$ cat src/rtl/regfile_pkg.sv
// Shared definitions for the regfile_nrd register file and its read mux:
// the default data width and the address range test.
package regfile_pkg;

    // Default data word width in bits.
    localparam int unsigned REGFILE_W_DEF = 32;

    // An address is usable only when it names an existing word.
    function automatic logic addr_valid(input int unsigned addr, input int unsigned depth);
        return addr < depth;
    endfunction

endpackage : regfile_pkg

$ cat src/rtl/mux_nto1.sv
// mux_nto1: combinational N-to-1 word selector for one read port.
// Returns words[sel], or all zeros when sel addresses a word that does not
// exist (sel >= DEPTH), so out-of-range reads can never alias real storage.
module mux_nto1
    import regfile_pkg::*;
#(
    parameter  int unsigned WIDTH = REGFILE_W_DEF,
    parameter  int unsigned DEPTH = 8,
    localparam int unsigned AW    = $clog2(DEPTH)
) (
    input  logic [DEPTH-1:0][WIDTH-1:0] words,
    input  logic [AW-1:0]               sel,
    output logic [WIDTH-1:0]            y
);

    // Select the addressed word, zero when the address is out of range.
    always_comb begin
        // NOTE: y gets a default before any condition so every path assigns it and no latch is inferred.
        y = '0;
        if (addr_valid(32'(sel), DEPTH)) begin
            y = words[sel];
        end
    end

endmodule : mux_nto1

$ cat src/rtl/regfile_nrd.sv
// regfile_nrd: DEPTH x WIDTH register file, one write port, NRD read ports.
// Each read port has a registered one-cycle read with a valid strobe and an
// out-of-range error flag. Writes to non-existent addresses are dropped.
//
// Build option: define REGFILE_NRD_BYPASS_EN to forward write data to a read
// of the same address accepted at the same edge. Without it, such a read
// returns the word stored before the write, and wd has no path to rd.
module regfile_nrd
    import regfile_pkg::*;
#(
    parameter  int unsigned WIDTH = REGFILE_W_DEF,
    parameter  int unsigned DEPTH = 8,
    parameter  int unsigned NRD   = 2,
    localparam int unsigned AW    = $clog2(DEPTH)
) (
    input  logic                      clk,
    input  logic                      rst_n,
    input  logic                      we_n,
    input  logic [AW-1:0]             add_wr,
    input  logic [WIDTH-1:0]          wd,
    input  logic [NRD-1:0]            rd_req,
    input  logic [NRD-1:0][AW-1:0]    add_rd,
    output logic [NRD-1:0][WIDTH-1:0] rd,
    output logic [NRD-1:0]            rd_valid,
    output logic [NRD-1:0]            rd_err
);

    // Storage words, packed so the whole array can feed each read mux.
    logic [DEPTH-1:0][WIDTH-1:0] mem;

    // Write is qualified by the active-low enable and the address range.
    logic wr_ok;
    assign wr_ok = !we_n && addr_valid(32'(add_wr), DEPTH);

    // Storage update: async clear, then one word written per enabled edge.
    always_ff @(posedge clk or negedge rst_n) begin
        if (!rst_n) begin
            // NOTE: the array is reset because reads after reset must return 0; this keeps it in flops, not SRAM macros.
            mem <= '0;
        end else if (wr_ok) begin
            // NOTE: non-blocking so reads at this edge still see the pre-write word.
            mem[add_wr] <= wd;
        end
    end

    for (genvar p = 0; p < NRD; p++) begin : g_port
        logic [WIDTH-1:0] mux_q;
        logic [WIDTH-1:0] rd_next;
        logic             rd_ok;
        logic [WIDTH-1:0] rd_q;
        logic             valid_q;
        logic             err_q;

        mux_nto1 #(
            .WIDTH (WIDTH),
            .DEPTH (DEPTH)
        ) u_mux (
            .words (mem),
            .sel   (add_rd[p]),
            .y     (mux_q)
        );

        assign rd_ok = addr_valid(32'(add_rd[p]), DEPTH);

`ifdef REGFILE_NRD_BYPASS_EN
        // Same-edge write to the word being read: forward the new data.
        logic bypass_hit;
        assign bypass_hit = wr_ok && (add_wr == add_rd[p]);
        assign rd_next    = bypass_hit ? wd : mux_q;
`else
        assign rd_next = mux_q;
`endif

        // Read register: capture on request, drop valid when idle, hold data and error.
        always_ff @(posedge clk or negedge rst_n) begin
            if (!rst_n) begin
                rd_q    <= '0;
                valid_q <= 1'b0;
                err_q   <= 1'b0;
            end else if (rd_req[p]) begin
                rd_q    <= rd_next;
                valid_q <= 1'b1;
                err_q   <= !rd_ok;
            end else begin
                valid_q <= 1'b0;
            end
        end

        assign rd[p]       = rd_q;
        assign rd_valid[p] = valid_q;
        assign rd_err[p]   = err_q;
    end

endmodule : regfile_nrd

$ cat config.mk
export PLATFORM = ihp-sg13g2
export DESIGN_NAME = regfile_nrd
export DESIGN_NICKNAME = d
export VERILOG_FILES = /design/src/rtl/regfile_pkg.sv /design/src/rtl/mux_nto1.sv /design/src/rtl/regfile_nrd.sv
export SDC_FILE = /design/constraint.sdc
export NUM_CORES = 1
export LEC_CHECK = 0
export BUFFER_PORTS_ARGS = -buffer_cell sg13g2_buf_2
export CAP_MARGIN = 20
export CELL_PAD_IN_SITES_DETAIL_PLACEMENT = 0
export CELL_PAD_IN_SITES_GLOBAL_PLACEMENT = 1
export CORE_UTILIZATION = 42
export DETAILED_ROUTE_END_ITERATION = 8
export HOLD_SLACK_MARGIN = 0.08
export PLACE_DENSITY = 0.7
export SETUP_SLACK_MARGIN = 0.4
export SLEW_MARGIN = 25
export SYNTH_ARGS = -nofsm -noshare
export SYNTH_HDL_FRONTEND = slang
export SYNTH_SLANG_ARGS = --single-unit
$ cat constraint.sdc
create_clock -name clk -period 1.23 [get_ports clk]
set_input_delay 0.123 -clock clk [delete_from_list [all_inputs] [get_ports clk]]
set_output_delay 0.123 -clock clk [all_outputs]
set_load 0.05 [all_outputs]
==> results summary, run 1 <==
The run finished with clean final reports. The largest net degree at the start of global routing came out at 9. In this design, the critical path's most frequently occurring cell is sg13g2_mux2_1. The combined buffer and inverter count along the critical path is 3.

The average detailed-routed wire length per instance came out at 42.2 um. The number of port buffers came out at between 100 and 150. The worst reg2reg path depth came out at 3.

The launch instance of the worst register-to-register path is mem[170]. The final layout net count came out at around 1,400. In this run the static leakage power is roughly 2700 nW.

The layout overhead on the synthesized area came out at 16.1%. STA classifies the critical path startpoint as an input port. The arrival time of the worst setup path came out at around 1.1 ns. The detailed-routing iteration count for the pre-antenna-repair pass came out at 4.

CTS saw approximately 320 sinks. The distinct cell type count after synthesis is 18. The remaining number of nets flagged by the antenna check after routing came out at 0. The fraction of the yosys area taken by sequential cells is 50.2%.

The critical path is of the input port to flip-flop type. In the post-synthesis netlist, the cell with the most instances is sg13g2_mux2_1. Synthesis produced roughly 1,100 cells. The die outline height is a little over 300 um.

The final wirelength is about 59 mm. After detailed routing, the number of remaining DRC violations is 0. The sum of negative setup slack came out at 0 ns. The worst-case vdd ir drop is a little under 9000 uV. The number of standard-cell rows in the floorplan is 71.

The number of fill cells is roughly 3,800. The number of hold-slack violations in the final timing report is 0. The worst max-slew margin expressed relative to the limit is approximately nine tenths. The power per standard cell area is 970 nW/um2. The worst reg-to-reg setup slack is about 0.4 ns.

The data required time of the critical path came out at roughly 1.4 ns. The DRC marker count from the first detailed-route iteration came out at roughly 370. In the routed layout, each cell is associated on average with a via count of 6.95. The largest stage delay on the critical path came out at around 0.25 ns.

Setup repair after global routing could not meet its margin everywhere. The longest clock path from root to sink contains 3 buffers. After synthesis, the cell types taking the most area are sg13g2_dfrbpq_1, sg13g2_mux2_1, sg13g2_mux4_1. The total clock buffers created by CTS came out at 50. Counting instances in the post-synthesis netlist gives the leading cell types as sg13g2_mux2_1, sg13g2_dfrbpq_1, sg13g2_mux4_1.

On the critical path the largest part of the delay comes from multiplexers. The first-pass GRT wire length is 87.2 mm. The capturing element type of the critical path is a flip-flop.

Summed over all instances, the cell type with the most area after synthesis is sg13g2_dfrbpq_1. After clock tree synthesis, the clock-pin slew on the worst setup and hold paths is roughly 0.030 ns. The average cell area after synthesis is ~29 um2. The repair_antennas step left the layout with diodes totalling 0. For this run, the number of Yosys warnings is 1. The number of cells on the critical path is 6. After global routing the overflow that remains totals 0. The max-fanout violation count came out at 0. The via count of the first global-routing pass came to 11,100. The count of max-cap constraint violations came out at 0.

The post-synth design cell area is ~31,000 um2. The initial cell density of the core is 42.9%. The area share of the largest cell type after synthesis is around 50%. The H-tree was split into 3 levels.

Traced cell by cell, the critical path runs through buf_2 > buf_8 > buf_1 > mux2_1 > mux4_1 > mux2_1. The final weighted congestion in routability-driven placement is 0.480. The highest attainable clock frequency came out at 1180 MHz. The final standard cell count with taps included and fillers excluded is around 1,400. The endpoint of the most critical setup path is g_port[0].rd_q[10]. Synthesis inferred ~320 register bits. Once placement completed, the tool counted placed cells totaling 1,295.

The number of slew-limit violations in the final report is 0. TritonCTS built the clock tree. Across every metal layer, demand over resource in global routing totals under 10%. The launching instance or port of the critical path is add_rd[2]. The number of antenna violations at the first check in global routing came out at 0.

The number of well taps is 0. In the final layout, the share of cells above drive strength 1 is 27.6%. The power consumption is 35.4 mW. The half-perimeter wire length of the detailed placement result is ~44 mm. The largest fanout on the critical path is 8. The clock latency at the later pin of the worst-skew pair came out at 0.33 ns. The master of the slowest instance on the critical path is sg13g2_mux4_1. The number of endpoints failing setup at the final stage is 0. The core region is roughly 73,000 um2. In this run the worst hold path is classified as input port to async pin. The worst flop-to-flop path endpoint is g_port[0].rd_q[10]. In this run the count of I/O pins placed on the die edge is ~110.

Detailed routing inserted a total of between 9,000 and 10,000 vias. The minimum clock period after layout is 0.848 ns. On the final layout, the worst clock skew is roughly 0.009 ns.

The tree is rooted in a sg13g2_buf_8. The die outline area is ~95,000 um2. The worst path uses 69.0% of the clock period.

The die width came out at 309 um. The slew at the pin closest to its max-slew limit is between 0.2 and 0.25 ns. Among all flip-flop cells after synthesis, the most frequent one is sg13g2_dfrbpq_1.
-- registers in the layout, indices dropped and copies added, names as in the netlist --
register and count:
mem 256, g_port.rd_q 64, g_port.valid_q 2
-- worst min path at each step --
| stage | from | end | cells past startpoint |
|---|---|---|---|
| final | rst_n | mem[136] | 1 |
| after floorplan | rd_req[0] | g_port[0].valid_q | 0 |
| after global placement | g_port[1].rd_q[6] | g_port[1].rd_q[6] | 1 |
| after CTS | rst_n | mem[136] | 1 |
| after detailed placement | g_port[1].rd_q[28] | g_port[1].rd_q[28] | 1 |
| after global routing | rst_n | mem[169] | 1 |
-- power by group --
part           switching [mW]  internal [mW]
Combinational            2.75           4.32
Clock                    3.21           6.29
Sequential               1.34           17.5
-- what timing repair did --
item | CTS | global route
cloned | 0 | 0
hold endpoints to repair | 256 | 0
hold buffers | 32 | 0
setup buffers | 0 | 8
setup endpoints to repair | 46 | 71
resized for setup | 68 | 135
-- layout by cell type, fill, tap and decap left out, types with 2 or more instances in the layout --
cell type             netlist  final
sg13g2_buf_1               44     74
sg13g2_buf_16              31     50
sg13g2_buf_2               11    112
sg13g2_buf_4               14     33
sg13g2_buf_8               25    115
sg13g2_dfrbpq_1           322    253
sg13g2_dfrbpq_2             0     69
sg13g2_dlygate4sd3_1        0     32
sg13g2_inv_1                2      2
sg13g2_mux2_1             576    576
sg13g2_mux4_1              64     64
sg13g2_nand3_1              2      2
sg13g2_nor3_2               0      2
sg13g2_tielo                1      2
-- metrics by stage --
stage,util (%),instance area [um2],setup slack (ns),hold WS (ns)
after floorplan,-,31400,0.323,0.155
after detailed placement,44.2,32400,0.00996,0.309
after global placement,44.2,32400,0.0231,0.308
final,49.8,36500,0.382,0.137
after CTS,48.7,35700,0.381,0.112
after global routing,49.8,36500,0.371,0.0980
-- worst register-to-register path: stages (launching register included) --
cell and delay (ns):
sg13g2_dfrbpq_1 0.19, sg13g2_mux2_1 0.12, sg13g2_mux4_1 0.25, sg13g2_mux2_1 0.14
-- per-layer routing --
metal | wire [um] | vias up | GRT usage (%)
Metal3 | 27300 | 48 | 13.6
Metal1 | - | 4963 | -
Metal4 | 375 | 0 | 0
Metal2 | 31100 | 4667 | 19.0
Metal5 | 0 | - | 0
-- layout make-up --
| class | count | area [um2] | area share (%) |
|---|---|---|---|
| Tie cell | 2 | 14.5 | 0.0398 |
| Multi-Input combinational cell | 651 | 13000 | 35.7 |
| Timing Repair Buffer | 358 | 5100 | 14.0 |
| Sequential cell | 322 | 15900 | 43.6 |
| Inverter | 2 | 10.9 | 0.0298 |
| Clock buffer | 58 | 2430 | 6.67 |
-- logic make-up after synthesis --
logic type	share of synthesized area, %
other	0.0231
AND/OR/NAND/NOR	0.393
buffers and inverters	8.37
multiplexers	41.0
flip-flops	50.2
No activity file was read; power rests on OpenSTA's default activity.
==> run 2: changes to the inputs <==
Settings changed: ABC_AREA set to 1, PLACE_DENSITY 0.7 to 0.75.
Clock period 1.23 ns to 0.8 ns, I/O delays scaled along.
==> run 2 against run 1 <==
Effect of this change: count of clock-buffer cells in the layout unchanged; global-route usage rose by 2.5 points; clock skew is 0.00078 ns lower; die area grew 14%; critical path depth grew 3.
==> results summary, run 2 <==
The detailed-route vias per instance is 5.92. The final critical path takes up 97.7% of the cycle. After the first detailed-routing iteration, the DRC count stood at roughly 1,300.

The clock tree from TritonCTS is built. The number of synthesized register bits came out at around 320. The worst max-slew margin expressed relative to the limit is 89.2%.

The slowest stage of the critical path is the sg13g2_nand3_1 cell. The number of instances in the synthesized netlist is between 2,000 and 2,500. In the final layout, flip-flops and latches occupy 16,300 um2. The path type of the worst setup path is input port to flip-flop. The placed instance count is about 2,800.

0 antenna diodes ended up in the layout. The number of hold-slack violations in the final timing report is 0. The detailed-routing iteration count for the pre-antenna-repair pass came out at 5.

Leaving out fill and tap cells, the most frequent cell in the layout is sg13g2_nand2_1. The core footprint is 85,600 um2. The congestion estimate from routability-driven global placement came to around 0.49. The largest registers in the layout are mem: 256 flops, g_port.rd_q: 64 flops, g_port.valid_q: 2 flops.

Total power for the finished layout comes to around 54 mW. The largest net degree at the start of global routing came out at 9. The routed length on Metal3 is a little under 40 mm. At the pin with the least slew margin, the transition time is roughly 0.27 ns. The number of fill cells came out at 4,463. The initial cell density of the core is between 40% and 50%. The half-perimeter wire length of the detailed placement result is approximately 66 mm. The largest stage delay on the critical path came out at 0.16 ns. The flip-flop count of the largest register after layout is about 260. For this block, wires on Metal2 add up to slightly below 50 mm.

Walking the worst path, the cells encountered are buf_2 > inv_1 > buf_8 > buf_8 > buf_8 > nand3_1 > nand3_1 > nand3_1 > nand2_1. Excluding fillers, the count of instances in the completed layout stands at 3,140. The die outline height came out at 330 um. The design received a total of 0 well taps at floorplan. The run finished with clean final reports. STA classifies the critical path endpoint as a flip-flop. The number of antenna violations at the first check in global routing is 0. By area the synthesized netlist is led by sg13g2_dfrbpq_1, sg13g2_nand2_1, sg13g2_nand3_1. The fraction of layout cells with a size suffix above 1 came out at about 48%. The leakage dissipation is between 2000 and 3000 nW.

The clock latency at the later pin of the worst-skew pair came out at roughly 0.28 ns. The register with the most flip-flops in the final layout is mem. The clock sink total came out at between 300 and 400. The die covers 109,000 um2.

The via count of the first global-routing pass is between 15,000 and 20,000. The minimum clock period after layout is slightly below 0.8 ns. The number of endpoints failing setup at the final stage is 0. The maximum level of the CTS H-tree came out at 3. The post-route DRC violation count came out at 0. The distinct cell type count after synthesis is 19. Relative to the synthesized area, the layout overhead comes to 36.6%. Once layout is complete, the utilization of the core stands at ~58%. The synthesis warning total came out at 1. The clock skew after layout came out at 0.00801 ns. The max-fanout violation count is 0. The largest total area in the synthesized netlist belongs to sg13g2_dfrbpq_1. The worst-case hold slack came out at just over 0.08 ns.

The tree is rooted in a sg13g2_buf_16. After synthesis, the largest family of logic cells by area is simple AND/OR/NAND/NOR gates. The total I/O pin count came out at roughly 110. The synthesized netlist devotes 33.3% of its cell area to simple gates.

The final layout net count came out at 3,180. The post-synth design cell area came out at about 37,000 um2. The clock-pin transition on the worst setup and hold timing paths is ~0.02 ns. The Metal4 layer wire length in the routed design is 4.19 mm. In this run, CTS created clock tree buffers numbering 50. After synthesis, the share of cell area in mux cells is 0%.

The most used flip-flop cell after synthesis is sg13g2_dfrbpq_1. At the worst endpoint, the required time is approximately 0.96 ns. The overall global routing resource usage is between 10% and 20%.

The final global-route overflow total came out at 0. The highest attainable clock frequency came out at roughly 1300 MHz. Counting along the longest clock path gives a buffer depth of 3. The first-pass GRT wire length is roughly 130 mm. The die width came out at about 330 um. Wires add up to between 90 and 100 mm. Across all layers, the routed design uses between 15,000 and 20,000 vias. The fraction of the yosys area taken by sequential cells came out at about 43%. The placed instances occupy a cell area of 40,000 um2. Summing the areas of all xor and xnor instances in the mapped netlist gives 0% of the synthesized area. The number of standard-cell rows in the floorplan came out at 77. The top cell types in the final layout, fill and taps aside, are sg13g2_nand2_1, sg13g2_nand2_2, sg13g2_nand3_1. Counting instances in the post-synthesis netlist gives the leading cell types as sg13g2_nand2_1, sg13g2_nand3_1, sg13g2_dfrbpq_1. The number of port buffers is between 100 and 150.

Setup repair after global routing could not meet its margin everywhere. The remaining number of nets flagged by the antenna check after routing is 0. STA classifies the critical path startpoint as an input port.

The count of max-cap constraint violations came out at 0. The area fraction in compound gates after synthesis came out at under 10%. Data on the critical path arrives at its endpoint at approximately 0.94 ns. Yosys instantiated no cell more often than sg13g2_nand2_1.

Dividing the detail-routed wire length by the instance count gives slightly below 30 um. The area share of the largest cell type after synthesis came out at 43.2%. The largest fanout on the critical path came out at 8. The finished layout cell area came out at 49,900 um2. After synthesis, the mean cell area works out to between 10 and 15 um2. For this design the ratio of total power to cell area is 1080 nW/um2. The combined area of the multi-input logic cells came out at between 15,000 and 20,000 um2. The classification of the worst-slack hold path is input port to async pin. The number of slew-limit violations in the final report came out at 0. The worst-case vdd ir drop is approximately 74,000 uV.
## run 2: cell types whose count changed after synthesis, moves of 34 or more
cell | previous run | this run
sg13g2_buf_1 | 44 | 10
sg13g2_buf_8 | 25 | 63
sg13g2_inv_1 | 2 | 273
sg13g2_mux2_1 | 576 | 0
sg13g2_mux4_1 | 64 | 0
sg13g2_nand2_1 | 0 | 629
sg13g2_nand2_2 | 1 | 276
sg13g2_nand3_1 | 2 | 384
sg13g2_nor2_1 | 1 | 65
sg13g2_nor2b_1 | 0 | 64
sg13g2_o21ai_1 | 0 | 256
## run 2: area by class of cell
type	instances	share of cell area, %
multi-input combinational	1678	30.5
sequential	322	32.6
tie	2	0.0291
inverter	279	4.23
timing repair buffer	801	27.3
clock buffer	58	5.27
## run 2: where the power goes
| group | switching (mW) | total, mW | internal [mW] |
|---|---|---|---|
| logic | 5.73 | 10.9 | 5.21 |
| clock network | 5.24 | 15.8 | 10.5 |
| registers | 1.48 | 27.4 | 25.9 |
| total | 12.4 | 54.1 | 41.7 |
## run 2: logic make-up after synthesis
| logic type | after synthesis |
|---|---|
| AO/OA/AOI/OAI | 256 |
| buffers and inverters | 451 |
| other | 1 |
| flip-flops | 322 |
| AND/OR/NAND/NOR | 1422 |
## run 2: routing by layer
layer / up-vias / track usage [%] / part of all wire, %
Metal2: 8636 / 25.8 / 53
Metal1: 9325 / - / -
Metal4: 11 / 0.249 / 4.6
Metal3: 602 / 16.8 / 42
Metal5: - / 0 / 0.11
## run 2: what timing repair did
action                     CTS  global route
setup endpoints to repair  543           412
resized for setup          603           392
pin swaps                  171           197
setup buffers              174            81
hold endpoints to repair    72            17
## run 2: worst paths after layout
check / slack [ns] / end / depth (start not counted) / start
worst min register to register: 0.29 / mem[232] / 2 / mem[232]
worst max register to register: 0.02 / g_port[0].rd_q[20] / 7 / mem[84]
worst min-delay path: 0.08 / mem[178] / 2 / rst_n
max in group asynchronous: 0.24 / mem[177] / 5 / rst_n
min in group clk: 0.11 / mem[232] / 3 / wd[8]
worst max-delay path: 0.02 / g_port[0].rd_q[19] / 9 / add_rd[0]
## run 2: through the flow
stage	setup slack, ns	setup TNS (ns)
after global placement	-0.289	-38.78
final	0.0185	0
after CTS	0.0411	0
after detailed placement	-0.474	-50.98
after floorplan	0.0888	0
after global routing	-0.0316	-0.0478
## run 2: worst max-delay path: cells and delay by family
family	cells	cell delay, ns
buffers and inverters	5	0.46
and+or+nand+nor	4	0.37
==> run 3: changes to the inputs <==
Settings changed: PLACE_DENSITY 0.75 to 0.68.
==> run 3 against run 2 <==
Effect of this change: the run now ends with negative hold slack unresolved; worst setup slack got worse by 0.0074 ns; largest power group unchanged; clock skew shrank 0.0021 ns; core utilization is 1.1 points lower; cell area decreased by 1.8%; power is 0.13% lower; non-clock buffer count fell by 33; register-to-register slack hardly changed; sequential share of layout area is 0.64 points higher; critical path type is now flip-flop to flip-flop; wire length decreased by 2.6%; critical endpoint is now g_port[1].rd_q[0]; critical path depth down 3; flip-flop and latch count unchanged; count of clock-buffer cells in the layout is the same; highest routed layer unchanged.
==> results summary, run 3 (same netlist as run 2, synthesis figures left out) <==
The power per standard cell area is between 1000 and 1500 nW/um2. Static timing analysis puts the maximum clock frequency at 1270 MHz. The checks that failed: negative hold slack. The utilization after layout came out at a little under three fifths. The largest fanout on the critical path came out at 3. The total clock buffers created by CTS is 50. The finished layout cell area is 49,000 um2. After the flow finishes, the layout carries non-filler instances totaling ~3,100. The number of antenna violations at the first check in global routing came out at 0. The slew at the pin closest to its max-slew limit is 0.259 ns.

The placement-stage cell area came out at between 30,000 and 40,000 um2. The total routed wire length on the Metal2 layer is between 40 and 50 mm. The combined area of the multi-input logic cells came out at between 15,000 and 20,000 um2. The clock latency at the later pin of the worst-skew pair came out at 0.28 ns. From left edge to right edge, the die measures 330 um. The total inserted antenna cells came out at 0.

The largest net degree at the start of global routing is 9. The final weighted congestion in routability-driven placement is 0.507. Summed over all cells, the static leakage comes to between 2000 and 3000 nW. The initial cell density of the core is 42.6%. The detailed-route vias per instance came out at ~5.8. The number of fill cells came out at about 4,600.

The final setup slack of the worst path came out at ~0.011 ns. The max-fanout violation count is 0. The die outline height came out at 330 um. The worst max-slew margin expressed relative to the limit is 89.7%. After clock tree synthesis, the clock-pin slew on the worst setup and hold paths is 0.03 ns. The capturing element type of the critical path is a flip-flop. The top cell types in the final layout, fill and taps aside, are sg13g2_nand2_1, sg13g2_nand2_2, sg13g2_nand3_1. The half-perimeter wire length of the detailed placement result came out at 65.4 mm. The fraction of layout cells with a size suffix above 1 is a little under half. Data arrives at the worst endpoint at 0.95 ns. The placed instance count came out at about 2,800.

Across every metal layer, demand over resource in global routing totals roughly 10%. The core footprint came out at ~86,000 um2. The final wirelength is 89.0 mm.

Detailed routing inserted a total of between 15,000 and 20,000 vias. The clock skew after layout came out at just under 0.006 ns. The DRC marker count from the first detailed-route iteration came out at around 880. The data required time of the critical path came out at roughly 0.96 ns. The worst-case hold slack came out at -0.0194 ns. The minimum clock period after layout is roughly 0.79 ns. The number of port buffers is approximately 110.

The register with the most flip-flops in the layout has around 260 of them. The setup path with the least slack is of type flip-flop to flip-flop. The final layout net count came out at between 3,000 and 4,000. The sequential cells in the finished layout cover a total of about 16,000 um2.

The classification of the worst-slack hold path is input port to flip-flop. The clock root buffer is sg13g2_buf_16. The clock sink total came out at about 320. The count of max-cap constraint violations is 0. The maximum level of the CTS H-tree came out at 3. Leaving out fill and tap cells, the most frequent cell in the layout is sg13g2_nand2_1. The detailed-routing iteration count for the pre-antenna-repair pass came out at 7. Setup repair after global routing could not meet its margin everywhere. The total I/O pin count is 114.

The register with the most flip-flops in the final layout is mem. The number of well taps came out at 0. The post-route DRC violation count is 0. The worst-case vdd ir drop came out at slightly above 80,000 uV. The Metal4 layer wire length in the routed design is 3.83 mm.

The sum of negative setup slack came out at 0 ns. The first-pass GRT wire length is between 100 and 150 mm. The startpoint class of the critical path is a flip-flop. The routed length on Metal3 came out at 38.4 mm. The average detailed-routed wire length per instance came out at between 20 and 30 um.

The detail route stage leaves a number of antenna-violating nets equal to 0. The number of slew-limit violations in the final report came out at 0. The number of endpoints failing setup at the final stage is 0. Row generation in the floorplan step produced a little under 80 rows. The layout overhead on the synthesized area came out at 34.1%.

The via count of the first global-routing pass came out at roughly 18,000. The number of buffers on the longest clock path is 3. The final period utilization is just under 100%. The number of hold-slack violations in the final timing report came out at 1. Before CTS, the worst setup slack after placement is -0.728 ns. The final global-route overflow total is 0. In the final layout, the registers with the most flip-flops are mem: 256 flops, g_port.rd_q: 64 flops, g_port.valid_q: 2 flops.

The die outline area came out at 109,000 um2. TritonCTS built the clock tree. The flow ran to the end, but the final reports show violations.
## run 3: cell count changes in the layout (fill, tap and decap cells not counted), sizes merged
cell | previous run | this run
buf | 859 | 826
## run 3: power by group
part           total, mW  switching, mW  internal [mW]
sequential          27.4           1.46           26.0
clock               15.8           5.31           10.5
combinational       10.8           5.65           5.14
total               54.0           12.4           41.6
## run 3: metrics by stage
step | total power [mW] | hold slack (ns)
after CTS | 52.7 | -0.0770
after detailed placement | 35.0 | 0.265
final | 54.0 | -0.0194
after global routing | 55.9 | -0.0686
after floorplan | 32.3 | 0.112
after global placement | 34.9 | 0.262
## run 3: repair_timing
item                       4_1_cts  5_1_grt
hold endpoints to repair        21        7
pin swaps                      140      210
setup endpoints to repair      574      408
setup buffers                  130      107
resized for setup              521      451
## run 3: path summary, 6_finish.rpt
path | from | end | slack, ns | cells after the start
max in group asynchronous | rst_n | mem[86] | 0.36 | 6
min reg2reg | mem[50] | mem[50] | 0.29 | 2
min in group asynchronous | rst_n | mem[178] | 0.07 | 2
max reg2reg | mem[96] | g_port[1].rd_q[0] | 0.01 | 6
min | rd_req[0] | g_port[0].valid_q | -0.02 | 1
max | mem[96] | g_port[1].rd_q[0] | 0.01 | 6
## run 3: area by class of cell
type	count	share of cell area [%]
sequential	322	33.2
timing repair buffer	768	25.9
clock buffer	58	5.37
multi-input combinational	1678	31.0
inverter	279	4.45
tie	2	0.0296
## run 3: metal layers
metal	track usage [%]	vias up	part of all wire (%)
Metal2	24.7	8282	53
Metal1	-	9257	-
Metal4	0.744	6	4.3
Metal5	0	-	0.015
Metal3	16.5	461	43
## run 3: critical path, cell delays in order (launching register included)
cell             delay, ns
sg13g2_dfrbpq_2       0.20
sg13g2_inv_2          0.03
sg13g2_nand2_2        0.03
sg13g2_nand3_1        0.10
sg13g2_nand3_1        0.07
sg13g2_nand3_1        0.16
sg13g2_nand2_1        0.08
